<file path="src/rtl/mem_arb_pkg.sv">
// Shared encodings for the core-memory cycle arbiter: opcodes, FSM states, default timeout.
package mem_arb_pkg;

    localparam logic [1:0] OP_RD  = 2'd0;
    localparam logic [1:0] OP_WR  = 2'd1;
    localparam logic [1:0] OP_INC = 2'd2;

    typedef logic [1:0] state_t;

    localparam state_t ST_IDLE = 2'd0;
    localparam state_t ST_ARM  = 2'd1;
    localparam state_t ST_BUSY = 2'd2;
    localparam state_t ST_ACK  = 2'd3;

    localparam int TIMEOUT_DEFAULT = 200;

endpackage

</file>
<file path="src/rtl/mem_arb_pick.sv">
// Winner selection between the CPU and data-break ports.
// MEM_ARB_RR_EN: round-robin on contention; otherwise fixed break-over-CPU priority.
module mem_arb_pick (
    input  logic cpu_req,
    input  logic brk_req,
`ifdef MEM_ARB_RR_EN
    input  logic last_brk,
`endif
    output logic pick_brk,
    output logic pick_any
);

    assign pick_any = cpu_req | brk_req;

`ifdef MEM_ARB_RR_EN
    // On contention the port that did not win last time gets the cycle.
    assign pick_brk = brk_req & (~cpu_req | ~last_brk);
`else
    assign pick_brk = brk_req;
`endif

endmodule

</file>
<file path="src/rtl/mem_cycle_arbiter.sv">
// Memory-cycle sequencer and CPU/data-break arbiter for the core-memory emulation.
// MEM_ARB_RR_EN selects round-robin arbitration (see mem_arb_pick).
module mem_cycle_arbiter
    import mem_arb_pkg::*;
#(
    parameter int ADDR_W      = 15,
    parameter int DATA_W      = 12,
    parameter int TIMEOUT_CYC = TIMEOUT_DEFAULT
) (
    input  logic              clk,
    input  logic              rst,
    input  logic              cpu_req,
    input  logic [1:0]        cpu_op,
    input  logic [ADDR_W-1:0] cpu_addr,
    input  logic [DATA_W-1:0] cpu_wdata,
    output logic              cpu_ack,
    input  logic              brk_req,
    input  logic [1:0]        brk_op,
    input  logic [ADDR_W-1:0] brk_addr,
    input  logic [DATA_W-1:0] brk_wdata,
    output logic              brk_ack,
    output logic [DATA_W-1:0] rd_data,
    output logic              ovf,
    output logic              grant_brk,
    output logic              busy,
    output logic              timeout_err,
    output logic              mem_start,
    input  logic              mem_done_n,
    output logic [ADDR_W-1:0] mem_addr,
    output logic [DATA_W-1:0] mem_data_in,
    input  logic [DATA_W-1:0] mem_data_out
);

    localparam int CNT_W = $clog2(TIMEOUT_CYC + 1);

    state_t            state;
    logic [1:0]        op_q;
    logic [ADDR_W-1:0] addr_q;
    logic [DATA_W-1:0] wdata_q;
    logic [CNT_W-1:0]  tmo_cnt;
    logic              pick_brk;
    logic              pick_any;
    logic              tmo_hit;

    mem_arb_pick u_pick (
        .cpu_req (cpu_req),
        .brk_req (brk_req),
`ifdef MEM_ARB_RR_EN
        .last_brk(grant_brk),
`endif
        .pick_brk(pick_brk),
        .pick_any(pick_any)
    );

    assign mem_start = (state == ST_ARM) || (state == ST_BUSY);
    assign busy      = (state != ST_IDLE);
    assign mem_addr  = addr_q;
    assign tmo_hit   = (tmo_cnt == CNT_W'(TIMEOUT_CYC));

    // Write-back word: the memory rewrites the location on every cycle.
    always_comb begin
        // NOTE: default first so every path assigns mem_data_in and no latch is inferred.
        mem_data_in = mem_data_out;
        case (op_q)
            OP_WR:   mem_data_in = wdata_q;
            OP_INC:  mem_data_in = mem_data_out + DATA_W'(1);
            default: mem_data_in = mem_data_out;
        endcase
    end

    always_ff @(posedge clk or posedge rst) begin
        if (rst) begin
            // NOTE: sequential state uses non-blocking assignments so all registers update together.
            state       <= ST_IDLE;
            op_q        <= OP_RD;
            addr_q      <= '0;
            wdata_q     <= '0;
            tmo_cnt     <= '0;
            rd_data     <= '0;
            ovf         <= 1'b0;
            grant_brk   <= 1'b0;
            timeout_err <= 1'b0;
            cpu_ack     <= 1'b0;
            brk_ack     <= 1'b0;
        end else begin
            cpu_ack <= 1'b0;
            brk_ack <= 1'b0;
            tmo_cnt <= mem_start ? tmo_cnt + CNT_W'(1) : '0;
            case (state)
                ST_IDLE: begin
                    if (pick_any) begin
                        grant_brk <= pick_brk;
                        op_q      <= pick_brk ? brk_op    : cpu_op;
                        addr_q    <= pick_brk ? brk_addr  : cpu_addr;
                        wdata_q   <= pick_brk ? brk_wdata : cpu_wdata;
                        state     <= ST_ARM;
                    end
                end
                ST_ARM: begin
                    // Wait out the stale done left low by the previous cycle.
                    if (tmo_hit) begin
                        timeout_err <= 1'b1;
                        state       <= ST_ACK;
                    end else if (mem_done_n) begin
                        state <= ST_BUSY;
                    end
                end
                ST_BUSY: begin
                    if (!mem_done_n) begin
                        rd_data <= mem_data_out;
                        if (op_q == OP_INC)
                            ovf <= &mem_data_out;
                        state <= ST_ACK;
                    end else if (tmo_hit) begin
                        timeout_err <= 1'b1;
                        state       <= ST_ACK;
                    end
                end
                ST_ACK: begin
                    cpu_ack <= ~grant_brk;
                    brk_ack <= grant_brk;
                    state   <= ST_IDLE;
                end
                default: state <= ST_IDLE;
            endcase
        end
    end

endmodule

</file>
<file path="config.mk">
export PLATFORM = ihp-sg13g2
export DESIGN_NAME = mem_cycle_arbiter
export DESIGN_NICKNAME = d
export VERILOG_FILES = /design/src/rtl/mem_arb_pkg.sv /design/src/rtl/mem_arb_pick.sv /design/src/rtl/mem_cycle_arbiter.sv
export SDC_FILE = /design/constraint.sdc
export NUM_CORES = 1
export LEC_CHECK = 0
export BUFFER_PORTS_ARGS = -buffer_cell sg13g2_buf_2
export CAP_MARGIN = 0
export CORE_ASPECT_RATIO = 1.5
export CORE_UTILIZATION = 46
export DETAILED_ROUTE_END_ITERATION = 8
export GPL_TIMING_DRIVEN = 0
export PLACE_DENSITY = 0.9
export SYNTH_ARGS = -nofsm -noshare
export SYNTH_HDL_FRONTEND = slang
export SYNTH_HIERARCHICAL = 1
export SYNTH_SLANG_ARGS = --single-unit
</file>
<file path="constraint.sdc">
create_clock -name clk -period 1.3 [get_ports clk]
set_input_delay 0 -clock clk [delete_from_list [all_inputs] [get_ports clk]]
set_output_delay 0 -clock clk [all_outputs]
set_load 0.01 [all_outputs]
</file>
Yosys cells after proc, flatten, opt, wreduce, memory -nomap -nowiden
Index checks and enable logic that the tools add are counted.
{"block": "classes", "n_addsub": 2, "eq_ne": 10, "mux": 16, "bitwise": 3, "reduce_logical": 10}
{"cell": "12-bit one-hot mux with 2 select lines", "n": 1}
{"cell": "15-bit 2-to-1 mux", "n": 1}
{"cell": "12-bit by 1-bit adder with 12-bit output (second input constant)", "n": 1}
{"cell": "12-bit 2-to-1 mux", "n": 1}
{"cell": "2-bit 2-to-1 mux", "n": 6}
{"cell": "12-bit AND reduction", "n": 1}
{"cell": "8-bit by 1-bit adder with 8-bit output (second input constant)", "n": 1}
{"cell": "8-bit equality test (second input constant)", "n": 1}
{"cell": "8-bit 2-to-1 mux", "n": 1}
{"cell": "2-bit one-hot mux with 4 select lines", "n": 1}
{"cell": "2-bit equality test (second input constant)", "n": 3}
{"cell": "3-bit != test (second input constant)", "n": 2}
{"cell": "2-bit AND reduction", "n": 3}
{"cell": "3-bit AND reduction", "n": 2}
{"cell": "2-bit by 1-bit equality test with 1-bit output (second input constant)", "n": 2}
{"cell": "1-bit 2-to-1 mux", "n": 4}
{"cell": "2-bit != test (second input constant)", "n": 2}
{"cell": "2-bit nonzero test", "n": 2}
{"cell": "2-bit logical NOT", "n": 1}
{"cell": "1-bit inverter", "n": 2}
{"cell": "1-bit one-hot mux with 2 select lines", "n": 1}
{"cell": "1-bit logical OR", "n": 1}
{"cell": "1-bit OR", "n": 1}
{"block": "word_totals", "regBits": 56, "output_inout_bits": 46, "word_cells": 52}

Logic depth before layout (Yosys ltp)
Gate-level depths: netlist of the first run.
{"block": "depth", "word_depth": 4, "ltp_mapped": 7, "ltp_nobuf": 5}

Hierarchy
The synthesis of the first run kept the hierarchy.
{"mod": "mem_cycle_arbiter", "n_inst": 1, "cells_per_inst": 322, "area_each_um2": 5310.7, "seq_area_each_um2": 2743.4}
{"mod": "mem_arb_pick", "n_inst": 1, "cells_per_inst": 2, "area_each_um2": 16.3, "seq_area_each_um2": 0.0}

Worst setup path before layout of the first run
Ideal clock, no wire load.
{"block": "synth_timing", "kind": "reg2reg", "startpoint": "register state[1]", "endpoint": "register addr_q[14] (netlist: mem_addr[14])", "arrival_ps": 792, "t_required_ps": 1172, "path_slack_ps": 380, "path_stages_with_launch": 7, "period_less_slack_ps": 920, "cell_sequence": "dfrbpq_1 > or2_1 > or2_1 > buf_2 > buf_4 > buf_4 > o21ai_1"}
{"block": "synth_between", "elab_chain_cells": 2}
{"item": "from (decl)", "line": "mem_cycle_arbiter.sv:36", "rtl": "state_t state;"}
{"item": "from (signal assigned)", "line": "mem_cycle_arbiter.sv:74", "rtl": "state <= ST_IDLE;"}
{"item": "from (signal assigned)", "line": "mem_cycle_arbiter.sv:96", "rtl": "state <= ST_ARM;"}
{"item": "from (signal assigned)", "line": "mem_cycle_arbiter.sv:103", "rtl": "state <= ST_ACK;"}
{"item": "2-bit logical NOT", "line": "mem_cycle_arbiter.sv:89", "rtl": "case (state)"}
{"item": "2-bit AND reduction (no line)"}
{"item": "to (signal assigned)", "line": "mem_cycle_arbiter.sv:94", "rtl": "addr_q <= pick_brk ? brk_addr : cpu_addr;"}
{"item": "to (decl)", "line": "mem_cycle_arbiter.sv:38", "rtl": "logic [ADDR_W-1:0] addr_q;"}
No other way between the ends.
A chain may end at the register's enable or synchronous reset.

Worst setup path in the final report of the first run
{"block": "layout_timing", "startpoint": "input port mem_data_out[2]", "endpoint": "output port mem_data_in[11]"}
{"block": "layout_between", "elab_chain_cells": 2}
{"item": "from (decl)", "line": "mem_cycle_arbiter.sv:31", "rtl": "input logic [DATA_W-1:0] mem_data_out"}
{"item": "12-bit by 1-bit adder with 12-bit output", "line": "mem_cycle_arbiter.sv:66", "rtl": "OP_INC: mem_data_in = mem_data_out + DATA_W'(1);"}
{"item": "12-bit one-hot mux with 2 select lines", "line": "mem_cycle_arbiter.sv:64", "rtl": "case (op_q)"}
{"item": "to (decl)", "line": "mem_cycle_arbiter.sv:30", "rtl": "output logic [DATA_W-1:0] mem_data_in,"}
No other way between the ends.

==> results of run 1 <==
[what timing repair did]
action	CTS	global route
gates resized for setup	3	9
pin swaps	0	1
setup endpoints to repair	11	17
hold buffers	34	2
setup buffers	0	2
cloned	0	0
endpoints found under the hold margin	33	2
[stage by stage]
stage	power, W	TNS (ps)	hold WS [ps]	std cells	cell area, µm²
5_1_grt	0.006622	-23.08	4.917	518	7423
3_5_place_dp	0.005608	-411.9	218.8	471	6612
2_1_floorplan	0.004641	0	102.7	324	5327
6_report	0.006265	0	11.35	518	7423
4_1_cts	0.006272	0	1.170	514	7303
3_3_place_gp	0.005455	-13950	216.8	444	6416
[worst register-to-register path: cells and delay by family, from the launching register on]
kind	cells	stage delay [ps]
buffers and inverters	5	520
flip-flops	1	220
AND/OR/NAND/NOR	2	230
AO/OA/AOI/OAI	1	100
[registers in the layout (all words and copies together), names as in the netlist]
name         cells
brk_ack          1
cpu_ack          1
grant_brk        1
mem_addr        15
op_q             2
ovf              1
rd_data         12
state            2
timeout_err      1
tmo_cnt          8
wdata_q         12
[cell usage in the layout, fill, tap and decap left out, drive strengths merged, types with 12 or more instances in the layout]
master / instances
inv: 12
o21ai: 37
nor2: 17
mux2: 19
a21oi: 38
dfrbpq: 56
buf: 178
dlygate4sd3: 36
nor2b: 31
nand2: 40
[power by group]
part	switching, W	internal (W)	total (W)
logic	0.00109	0.00105	0.00213
registers	0.000255	0.00328	0.00353
clock network	0.000345	0.000255	0.000600
total	0.00168	0.00458	0.00626
[metal layers]
layer	GRT usage, %	share of wire (%)
Metal2	25.27	56
Metal4	0	4.1
Metal5	0	0
Metal3	12.18	40
[final cells by class]
| class | instances | share of cell area, % |
|---|---|---|
| Clock buffer | 9 | 1.760 |
| Sequential cell | 56 | 37.01 |
| Timing Repair Buffer | 185 | 25.79 |
| Multi-Input combinational cell | 236 | 32.05 |
| Inverter | 12 | 0.8800 |
| Buffer | 20 | 2.518 |
[Yosys cell counts, types with 6 or more instances]
master | n | area, µm²
o21ai_1 | 37 | 335.7
mux2_1 | 19 | 344.7
nand4_1 | 6 | 65.32
nor2_1 | 16 | 116.1
a21oi_1 | 38 | 344.7
buf_2 | 6 | 54.43
xnor2_1 | 7 | 101.6
nand2_1 | 40 | 290.3
xor2_1 | 6 | 87.09
inv_1 | 12 | 65.32
buf_1 | 11 | 79.83
nand3_1 | 7 | 63.50
dfrbpq_1 | 56 | 2743
nor2b_1 | 31 | 281.2
[worst max path at each step]
| stage | start | end | slack (ps) |
|---|---|---|---|
| floorplan | rst | brk_ack | 110 |
| global placement | rst | wdata_q[7] | -260 |
| detailed placement | state[1] | wdata_q[4] | -50 |
| CTS | op_q[0] | mem_data_in[8] | 30 |
| global route | op_q[0] | mem_data_in[8] | -20 |
| finish | mem_data_out[2] | mem_data_in[11] | 60 |
[kinds of logic after synthesis]
family	after synthesis	share of synthesized area, %
buf+inv	32	4.734
xor+xnor	13	3.542
compound gates	78	13.42
flops	56	51.50
simple gates	126	20.33
mux	19	6.471
==> metrics.md, run 1 <==
| Metric | Value |
|---|---|
| WHS Endpoint | `mem_addr[6]` |
| Min-delay src | `cpu_addr[6]` |
| Most used cell, CP | `buf_2` |
| Max-fanout violation count | `0` |
| Multi-input logic area | `2379 µm²` |
| Vias in the first global route | `2998` |
| First-pass GRT wire length | `20580 µm` |
| Slew @ Worst Pin | `roughly 240 ps` |
| Max-slew headroom | `90.49%` |
| Final Util | `66.11%` |
| Post-Syn Area | `~5300 µm²` |
| Metal4 wire length | `568 µm` |
| Status | `complete, no violations` |
| Wire length on Metal2 | `7649 µm` |
| Initial antenna violation count | `0` |
| H-tree levels | `3` |
| Port Buffers | `120` |
| Clk slew on worst S/H paths | `50 ps` |
| Clk Latency, worst-skew pair | `roughly 240 ps` |
| WL/cell | `about 26 µm` |
| Tap cells | `0` |
| Remaining global-route overflow | `0` |
| CP endpoint kind | `output port` |
| Register area share after synthesis | `51.50%` |
| Final setup fails | `0` |
| Main synth FF type | `dfrbpq_1` |
| DPL Wire Length | `10400 µm` |
| Critical path startpoint category | `input pin` |
| Crit Path Max Fanout | `6` |
| Synth unique cells | `27` |
| CP max stage delay | `between 300 and 400 ps` |
| Fillers | `~550` |
| Power per cell area | `844.0 nW/µm²` |
| Maximum vdd ir drop | `9311 µV` |
| Slowest CP cell | `dlygate4sd3_1` |
| Top Ports | `121` |
| WP data arrival | `1240 ps` |
| R2r startpoint | `state[1]` |
| Routed Wire Length | `13710 µm` |
| Row count | `34` |
| Tcrit/Tclk final | `between 90% and 100%` |
| Skew final | `5.844 ps` |
| Max Freq | `slightly above 0.8 GHz` |
| Setup CP Type | `in2out` |
| Synth Instances | `324` |
| Total die area | `20490 µm²` |
| Final setup margin | `62.38 ps` |
| Global router's overall resource usage | `around 8.9%` |
| Nets@finish | `595` |
| Crit-path cells | `dlygate4sd3_1 > buf_2 > nand4_1 > nor4_1 > xnor2_1 > a21oi_1 > buf_2` |
| Antenna diode count | `0` |
| ANT nets after route | `0` |
| Count of final max-slew check failures | `0` |
| Reg area | `approximately 2700 µm²` |
| Detailed Route Iter0 Violations | `roughly 230` |
| Root Buffer | `buf_4` |
| Reg2Reg Depth | `8` |
| DRC viols | `0` |
| Synthesis-to-layout area growth | `39.34%` |
| DR WL Metal3 | `5489 µm` |
| Mean Syn Cell Area | `16.44 µm²` |
| Hold Crit Depth | `4` |
| Family with the most delay on the worst path | `buffers and inverters` |
| CORE AREA | `~11000 µm²` |
| Drt via density | `5.898` |
| HP Class | `in2reg` |
| Synth Register Bits | `56` |
| CTS Buf Count | `9` |
| Final Hold Fails | `0` |
| Vert. Die Dim | `166.8 µm` |
| Largest net degree at the start of global routing | `9` |
| Vias | `3055` |
| Worst flop-to-flop path endpoint | `wdata_q[4]` |
| WP data required | `~1300 ps` |
| RePlAce Congestion | `0.5959` |
| FF-to-FF setup slack | `approximately 100 ps` |
| CTS tree | `done` |
| Die Wd | `122.9 µm` |
| Critical path buffers and inverters | `3` |
| Clk sinks | `56` |
| Worst slack at placement | `-54.96 ps` |
| Share of layout cells above drive strength 1 | `29.34%` |
| CTS Buffer Depth | `2` |
| Leak pwr | `295.6 nW` |
| Ys Warns | `4` |
| RSZ-0062 raised after global routing | `yes` |
| Synth Net Count | `roughly 400` |
| Drt pass-1 iters | `4` |
| Initial core utilization | `47.45%` |
| Max_cap viols | `0` |
| Fin crit period | `between 1000 and 1500 ps` |
| Crit path depth | `7` |
(Power assumes the default switching activity.)
==> run 2: changes to the inputs <==
CORE_MARGIN = 20   (was unset)
==> run 2 against run 1 <==
Compared with the run above:
- via count increased by 0.36%
- critical path depth increased by 2
- power increased by 0.53%
- cell area increased by 1.0%
- combinational power about the same
- first-iteration DRC count decreased by 21%
- worst setup slack got worse by 4.6 ps
- final cell count increased by 1.4%
- clock power increased by 1%
- clock-buffer cell count unchanged
- critical path type unchanged
==> metrics.md, run 2 (synthesized netlist as in run 1, its figures left out) <==
| Metric | Value |
|---|---|
| Commonest cells after routing, fill and taps aside | `buf_2, dfrbpq_1, dlygate4sd3_1, nand2_1, a21oi_1` |
| RePlAce Congestion | `0.5889 (-1.2%)` |
| Die Wd | `127.9 µm (+4.1%)` |
| Tcrit/Tclk final | `95.55% (+0.35 points)` |
| Clk slew on worst S/H paths | `50 ps (about the same)` |
| Vias | `3066 (+0.36%)` |
| CTS Buffer Depth | `2 (unchanged)` |
| Leak pwr | `293.7 nW (-0.68%)` |
| Slew @ Worst Pin | `243.7 ps (+5.260 ps)` |
| Detailed Route Iter0 Violations | `177 (-21%)` |
| Tap cells | `0 (unchanged)` |
| Max_cap viols | `0 (unchanged)` |
| Vias in the first global route | `2986 (-0.40%)` |
| Vert. Die Dim | `171.8 µm (+3.0%)` |
| Largest net degree at the start of global routing | `9 (unchanged)` |
| Worst flop-to-flop path endpoint | `mem_addr[14]` |
| Remaining global-route overflow | `0 (unchanged)` |
| Root Buffer | `buf_4` |
| Initial core utilization | `47.45% (unchanged)` |
| WL/cell | `27.03 µm (+2.2%)` |
| Global router's overall resource usage | `8.735% (-0.19 points)` |
| CP endpoint kind | `output port` |
| CTS Buf Count | `9 (unchanged)` |
| Setup CP Type | `in2out` |
| Port Buffers | `120 (unchanged)` |
| Pwr Total | `0.006298 W (+0.53%)` |
| Antenna diode count | `0 (unchanged)` |
| Multi-input logic area | `2361 µm² (-0.76%)` |
| Most common cell after layout, fill and taps aside | `buf_2` |
| Clk sinks | `56 (unchanged)` |
| DR WL Metal3 | `5765 µm (+5.0%)` |
| Final setup margin | `57.79 ps (-4.593 ps)` |
| Count of final max-slew check failures | `0 (unchanged)` |
| First-pass GRT wire length | `20660 µm (+0.42%)` |
| HP Class | `in2reg` |
| CTS tree | `done` |
| WP data required | `1300 ps (about the same)` |
| Final Hold Fails | `0 (unchanged)` |
| Crit Path Max Fanout | `8 (+2)` |
| Worst slack at placement | `-70.03 ps (-15.08 ps)` |
| Synthesis-to-layout area growth | `40.74%` |
| Final hold slack | `15.29 ps (+3.942 ps)` |
| Drt via density | `5.840 (-0.98%)` |
| H-tree levels | `3 (unchanged)` |
| R2r startpoint | `state[1]` |
| FF-to-FF setup slack | `70 ps (-30 ps)` |
| Nets@finish | `602 (+1.2%)` |
| Drt pass-1 iters | `4 (unchanged)` |
| Largest register FFs | `15 (unchanged)` |
| Metal4 wire length | `514 µm (-9.5%)` |
| DPL Wire Length | `10720 µm (+3.1%)` |
| Hold Crit Depth | `4 (unchanged)` |
| Max-slew headroom | `90.28% (-0.21 points)` |
| Final setup fails | `0 (unchanged)` |
| Critical path startpoint category | `input pin` |
| Status | `complete, no violations` |
| Wire length on Metal2 | `7913 µm (+3.5%)` |
| Skew final | `6.899 ps (+1.055 ps)` |
| Fillers | `537 (-1.5%)` |
| Top Ports | `121 (unchanged)` |
| WHS Endpoint | `mem_addr[12]` |
| Fin crit period | `1242 ps (+4.593 ps)` |
| DRC viols | `0 (unchanged)` |
| WP data arrival | `1240 ps (about the same)` |
| Min-delay src | `cpu_addr[12]` |
| Clk Latency, worst-skew pair | `240 ps (about the same)` |
| Maximum vdd ir drop | `7715 µV (-17%)` |
| Row count | `34 (unchanged)` |
| Initial antenna violation count | `0 (unchanged)` |
| ANT nets after route | `0 (unchanged)` |
| Routed Wire Length | `14190 µm (+3.5%)` |
| Reg2Reg Depth | `8 (unchanged)` |
| CORE AREA | `11230 µm² (unchanged)` |
| Total die area | `21970 µm² (+7.2%)` |
| Max Freq | `0.8050 GHz (-0.37%)` |
| Reg area | `2749 µm² (about the same)` |
| Share of layout cells above drive strength 1 | `28.76% (-0.58 points)` |
| Power per cell area | `840.0 nW/µm² (-0.47%)` |
| Max-fanout violation count | `0 (unchanged)` |
==> run 2: cell type report <==
cell class / instances / share of cell area (%)
Sequential cell: 56 / 36.67
Multi-Input combinational cell: 236 / 31.49
Timing Repair Buffer: 192 / 26.74
Buffer: 20 / 2.493
Clock buffer: 9 / 1.743
Inverter: 12 / 0.8712
==> run 2: timing repair <==
action	4_1_cts	5_1_grt
pin swaps	0	2
setup endpoints to repair	12	17
gates resized for setup	5	6
hold buffers	40	1
hold endpoints to repair	35	1
setup buffers	0	4
==> run 2: routing by layer <==
layer	part of all wire [%]	GRT usage, %	up-vias
Metal1	-	-	1552
Metal2	56	24.18	1419
Metal3	41	12.11	95
Metal4	3.6	0.1296	0
Metal5	0	0	-
==> run 2: worst max-delay path, stage by stage <==
cell,delay (ps)
dlygate4sd3_1,340
buf_2,110
nand3b_1,120
buf_2,110
buf_4,100
nor4_1,190
a22oi_1,100
o21ai_1,50
buf_2,110
==> run 2: per-stage QoR <==
stage	util, %	instance area (µm²)	cells	TNS, ps
2_1_floorplan	-	5327	324	0
3_3_place_gp	57.14	6416	444	-14590
3_5_place_dp	58.89	6612	471	-493.5
4_1_cts	66.08	7419	520	0
5_1_grt	66.77	7497	525	-27.93
6_report	66.77	7497	525	0
==> run 2: worst max-delay path by stage <==
stage | startpoint | end | slack (ps)
3_3_place_gp | rst | wdata_q[7] | -270
3_5_place_dp | state[1] | mem_addr[14] | -70
2_1_floorplan | rst | brk_ack | 110
6_report | mem_data_out[1] | mem_data_in[9] | 60
4_1_cts | op_q[0] | mem_data_in[9] | 20
5_1_grt | mem_data_out[6] | mem_data_in[11] | -20
==> run 2: where the power goes <==
part           switching (W)  internal [W]  total (W)
registers           0.000255       0.00328    0.00353
logic                0.00110       0.00106    0.00216
clock network       0.000351      0.000256   0.000606
==> run 3: changes to the inputs <==
BUFFER_PORTS_ARGS = -buffer_cell sg13g2_buf_4   (was -buffer_cell sg13g2_buf_2)
CORE_UTILIZATION = 45   (was 46)
PLACE_DENSITY = 0.89   (was 0.9)
==> run 3 against run 2 <==
Compared with the run above:
- flip-flop and latch count did not move
- worst setup slack lost 55 ps
- routed wire length rose by 2.5%
- first-iteration DRC count decreased by 5.1%
- hold slack worse by 3.0 ps
- critical path depth fell by 2
==> metrics.md, run 3 (synthesized netlist as in run 1, its figures left out) <==
| Metric | Value |
|---|---|
| Initial core utilization | `46.93% (-0.52 points)` |
| Vert. Die Dim | `173.3 µm (+0.85%)` |
| Final hold slack | `12.25 ps (-3.039 ps)` |
| Fillers | `505 (-6.0%)` |
| Global router's overall resource usage | `8.892% (+0.16 points)` |
| Multi-input logic area | `2386 µm² (+1.1%)` |
| Drt pass-1 iters | `4 (unchanged)` |
| Count of final max-slew check failures | `0 (unchanged)` |
| Tap cells | `0 (unchanged)` |
| CTS Buffer Depth | `2 (unchanged)` |
| Fin crit period | `1297 ps (+54.95 ps)` |
| Largest register FFs | `15 (unchanged)` |
| CTS Buf Count | `9 (unchanged)` |
| Skew final | `2.751 ps (-4.148 ps)` |
| Max-fanout violation count | `0 (unchanged)` |
| CORE AREA | `11350 µm² (+1.1%)` |
| Vias | `3026 (-1.3%)` |
| Detailed Route Iter0 Violations | `168 (-5.1%)` |
| CP max stage delay | `360 ps (+20 ps)` |
| Leak pwr | `272.1 nW (-7.3%)` |
| Die Wd | `128.8 µm (+0.76%)` |
| Pwr Total | `0.006668 W (+5.9%)` |
| Wire length on Metal2 | `8243 µm (+4.2%)` |
| WP data required | `1300 ps (about the same)` |
| Metal4 wire length | `455 µm (-11%)` |
| Antenna diode count | `0 (unchanged)` |
| Root Buffer | `buf_4` |
| Slowest CP cell | `dlygate4sd3_1` |
| H-tree levels | `3 (unchanged)` |
| Setup CP Type | `in2out` |
| Final setup fails | `0 (unchanged)` |
| WP data arrival | `1300 ps (+60 ps)` |
| Maximum vdd ir drop | `6291 µV (-18%)` |
| Status | `complete, no violations` |
| Clk Latency, worst-skew pair | `230 ps (about the same)` |
| Max_cap viols | `0 (unchanged)` |
| Max-slew headroom | `89.71% (-0.57 points)` |
| Crit Path Max Fanout | `5 (-3)` |
| CP endpoint kind | `output port` |
| Share of layout cells above drive strength 1 | `29.11% (+0.35 points)` |
| Vias in the first global route | `3079 (+3.1%)` |
| Total die area | `22320 µm² (+1.6%)` |
| Nets@finish | `606 (+0.66%)` |
| Slew @ Worst Pin | `258.0 ps (+14.34 ps)` |
| Port Buffers | `120 (unchanged)` |
| RSZ-0062 raised after global routing | `yes` |
| Largest net degree at the start of global routing | `9 (unchanged)` |
| RePlAce Congestion | `0.5935 (+0.78%)` |
| Final Util | `72.28% (+5.5 points)` |
| Max Freq | `0.7709 GHz (-4.2%)` |
| Final setup margin | `2.836 ps (-54.95 ps)` |
| Critical path startpoint category | `input pin` |
| First-pass GRT wire length | `21870 µm (+5.9%)` |
| Top Ports | `121 (unchanged)` |
| DRC viols | `0 (unchanged)` |
| Most used cell, CP | `buf_4` |
| Routed Wire Length | `14550 µm (+2.5%)` |
| Worst setup startpoint | `mem_data_out[3]` |
| Final Hold Fails | `0 (unchanged)` |
| DPL Wire Length | `11090 µm (+3.5%)` |
| CTS tree | `done` |
| Clk sinks | `56 (unchanged)` |
| Min-delay src | `cpu_addr[13]` |
| ANT nets after route | `0 (unchanged)` |
| Crit-path cells | `dlygate4sd3_1 > buf_4 > nand4_1 > nor4_1 > xnor2_1 > a21oi_1 > buf_4` |
| Reg area | `2749 µm² (unchanged)` |
| Remaining global-route overflow | `0 (unchanged)` |
| Row count | `34 (unchanged)` |
| Drt via density | `5.720 (-2.1%)` |
| Initial antenna violation count | `0 (unchanged)` |
| Most common cell after layout, fill and taps aside | `buf_4` |
| HP Class | `in2reg` |
| Tcrit/Tclk final | `99.78% (+4.2 points)` |
| R2r startpoint | `state[1]` |
| Power per cell area | `812.7 nW/µm² (-3.3%)` |
| WL/cell | `27.50 µm (+1.7%)` |
| Worst slack at placement | `-86.48 ps (-16.45 ps)` |
| Synthesis-to-layout area growth | `54.02%` |
| Commonest cells after routing, fill and taps aside | `buf_4, dfrbpq_1, buf_1, nand2_1, dlygate4sd3_1` |
| Clk slew on worst S/H paths | `50 ps (about the same)` |
| DR WL Metal3 | `5844 µm (+1.4%)` |
[run 3: cell types whose count changed in the layout (fill, tap and decap cells not counted), moves of 2 or more]
cell / change
buf_4: +119
nor3_1: -2
nor3_2: +2
buf_1: +5
buf_2: -120
[run 3: cell type report]
| type | count | share of cell area, % |
|---|---|---|
| multi-input combinational | 236 | 29.08 |
| sequential | 56 | 33.50 |
| inverter | 12 | 0.7961 |
| clock buffer | 9 | 1.592 |
| buffer | 20 | 2.278 |
| timing repair buffer | 196 | 32.75 |
[run 3: repair_timing]
action                                 4_1_cts  5_1_grt
endpoints found under the hold margin       39        0
setup endpoints to repair                   12       17
hold buffers                                40        0
pin swaps                                    0        5
resized for setup                            5       10
setup buffers                                0        8
[run 3: worst max-delay path, delay by kind of cell]
family                    cells  cell delay (ps)
AOI/OAI and AO/OA             1              100
xor gates and xnor gates      1              140
buffers and inverters         3              560
and+or+nand+nor               2              490
[run 3: through the flow]
| step | std cells | instance area (µm²) | setup TNS (ps) |
|---|---|---|---|
| 2_1_floorplan | 324 | 5327 | 0 |
| 3_3_place_gp | 444 | 7069 | -14820 |
| 3_5_place_dp | 472 | 7272 | -619.4 |
| 4_1_cts | 521 | 8080 | 0 |
| 5_1_grt | 529 | 8205 | -124.8 |
| 6_report | 529 | 8205 | 0 |
[run 3: worst paths after layout]
kind | end | slack, ps | cells after the start
setup reg to reg | wdata_q[4] | 80 | 8
max in group asynchronous | wdata_q[10] | 620 | 5
hold reg to reg | wdata_q[8] | 290 | 2
hold / removal | mem_addr[13] | 10 | 4
setup / recovery | mem_data_in[11] | 3 | 7
min in group asynchronous | wdata_q[2] | 180 | 3
[run 3: routing by layer]
metal	vias up	GRT usage [%]	share of wire, %
Metal3	92	12.70	40
Metal4	2	0	3.1
Metal5	-	0	0.014
Metal2	1372	23.90	57
Metal1	1560	-	-
[run 3: report_power, final]
part / switching (W) / internal [W]
Combinational: 0.00113 / 0.00138
Clock: 0.000345 / 0.000256
Sequential: 0.000278 / 0.00328
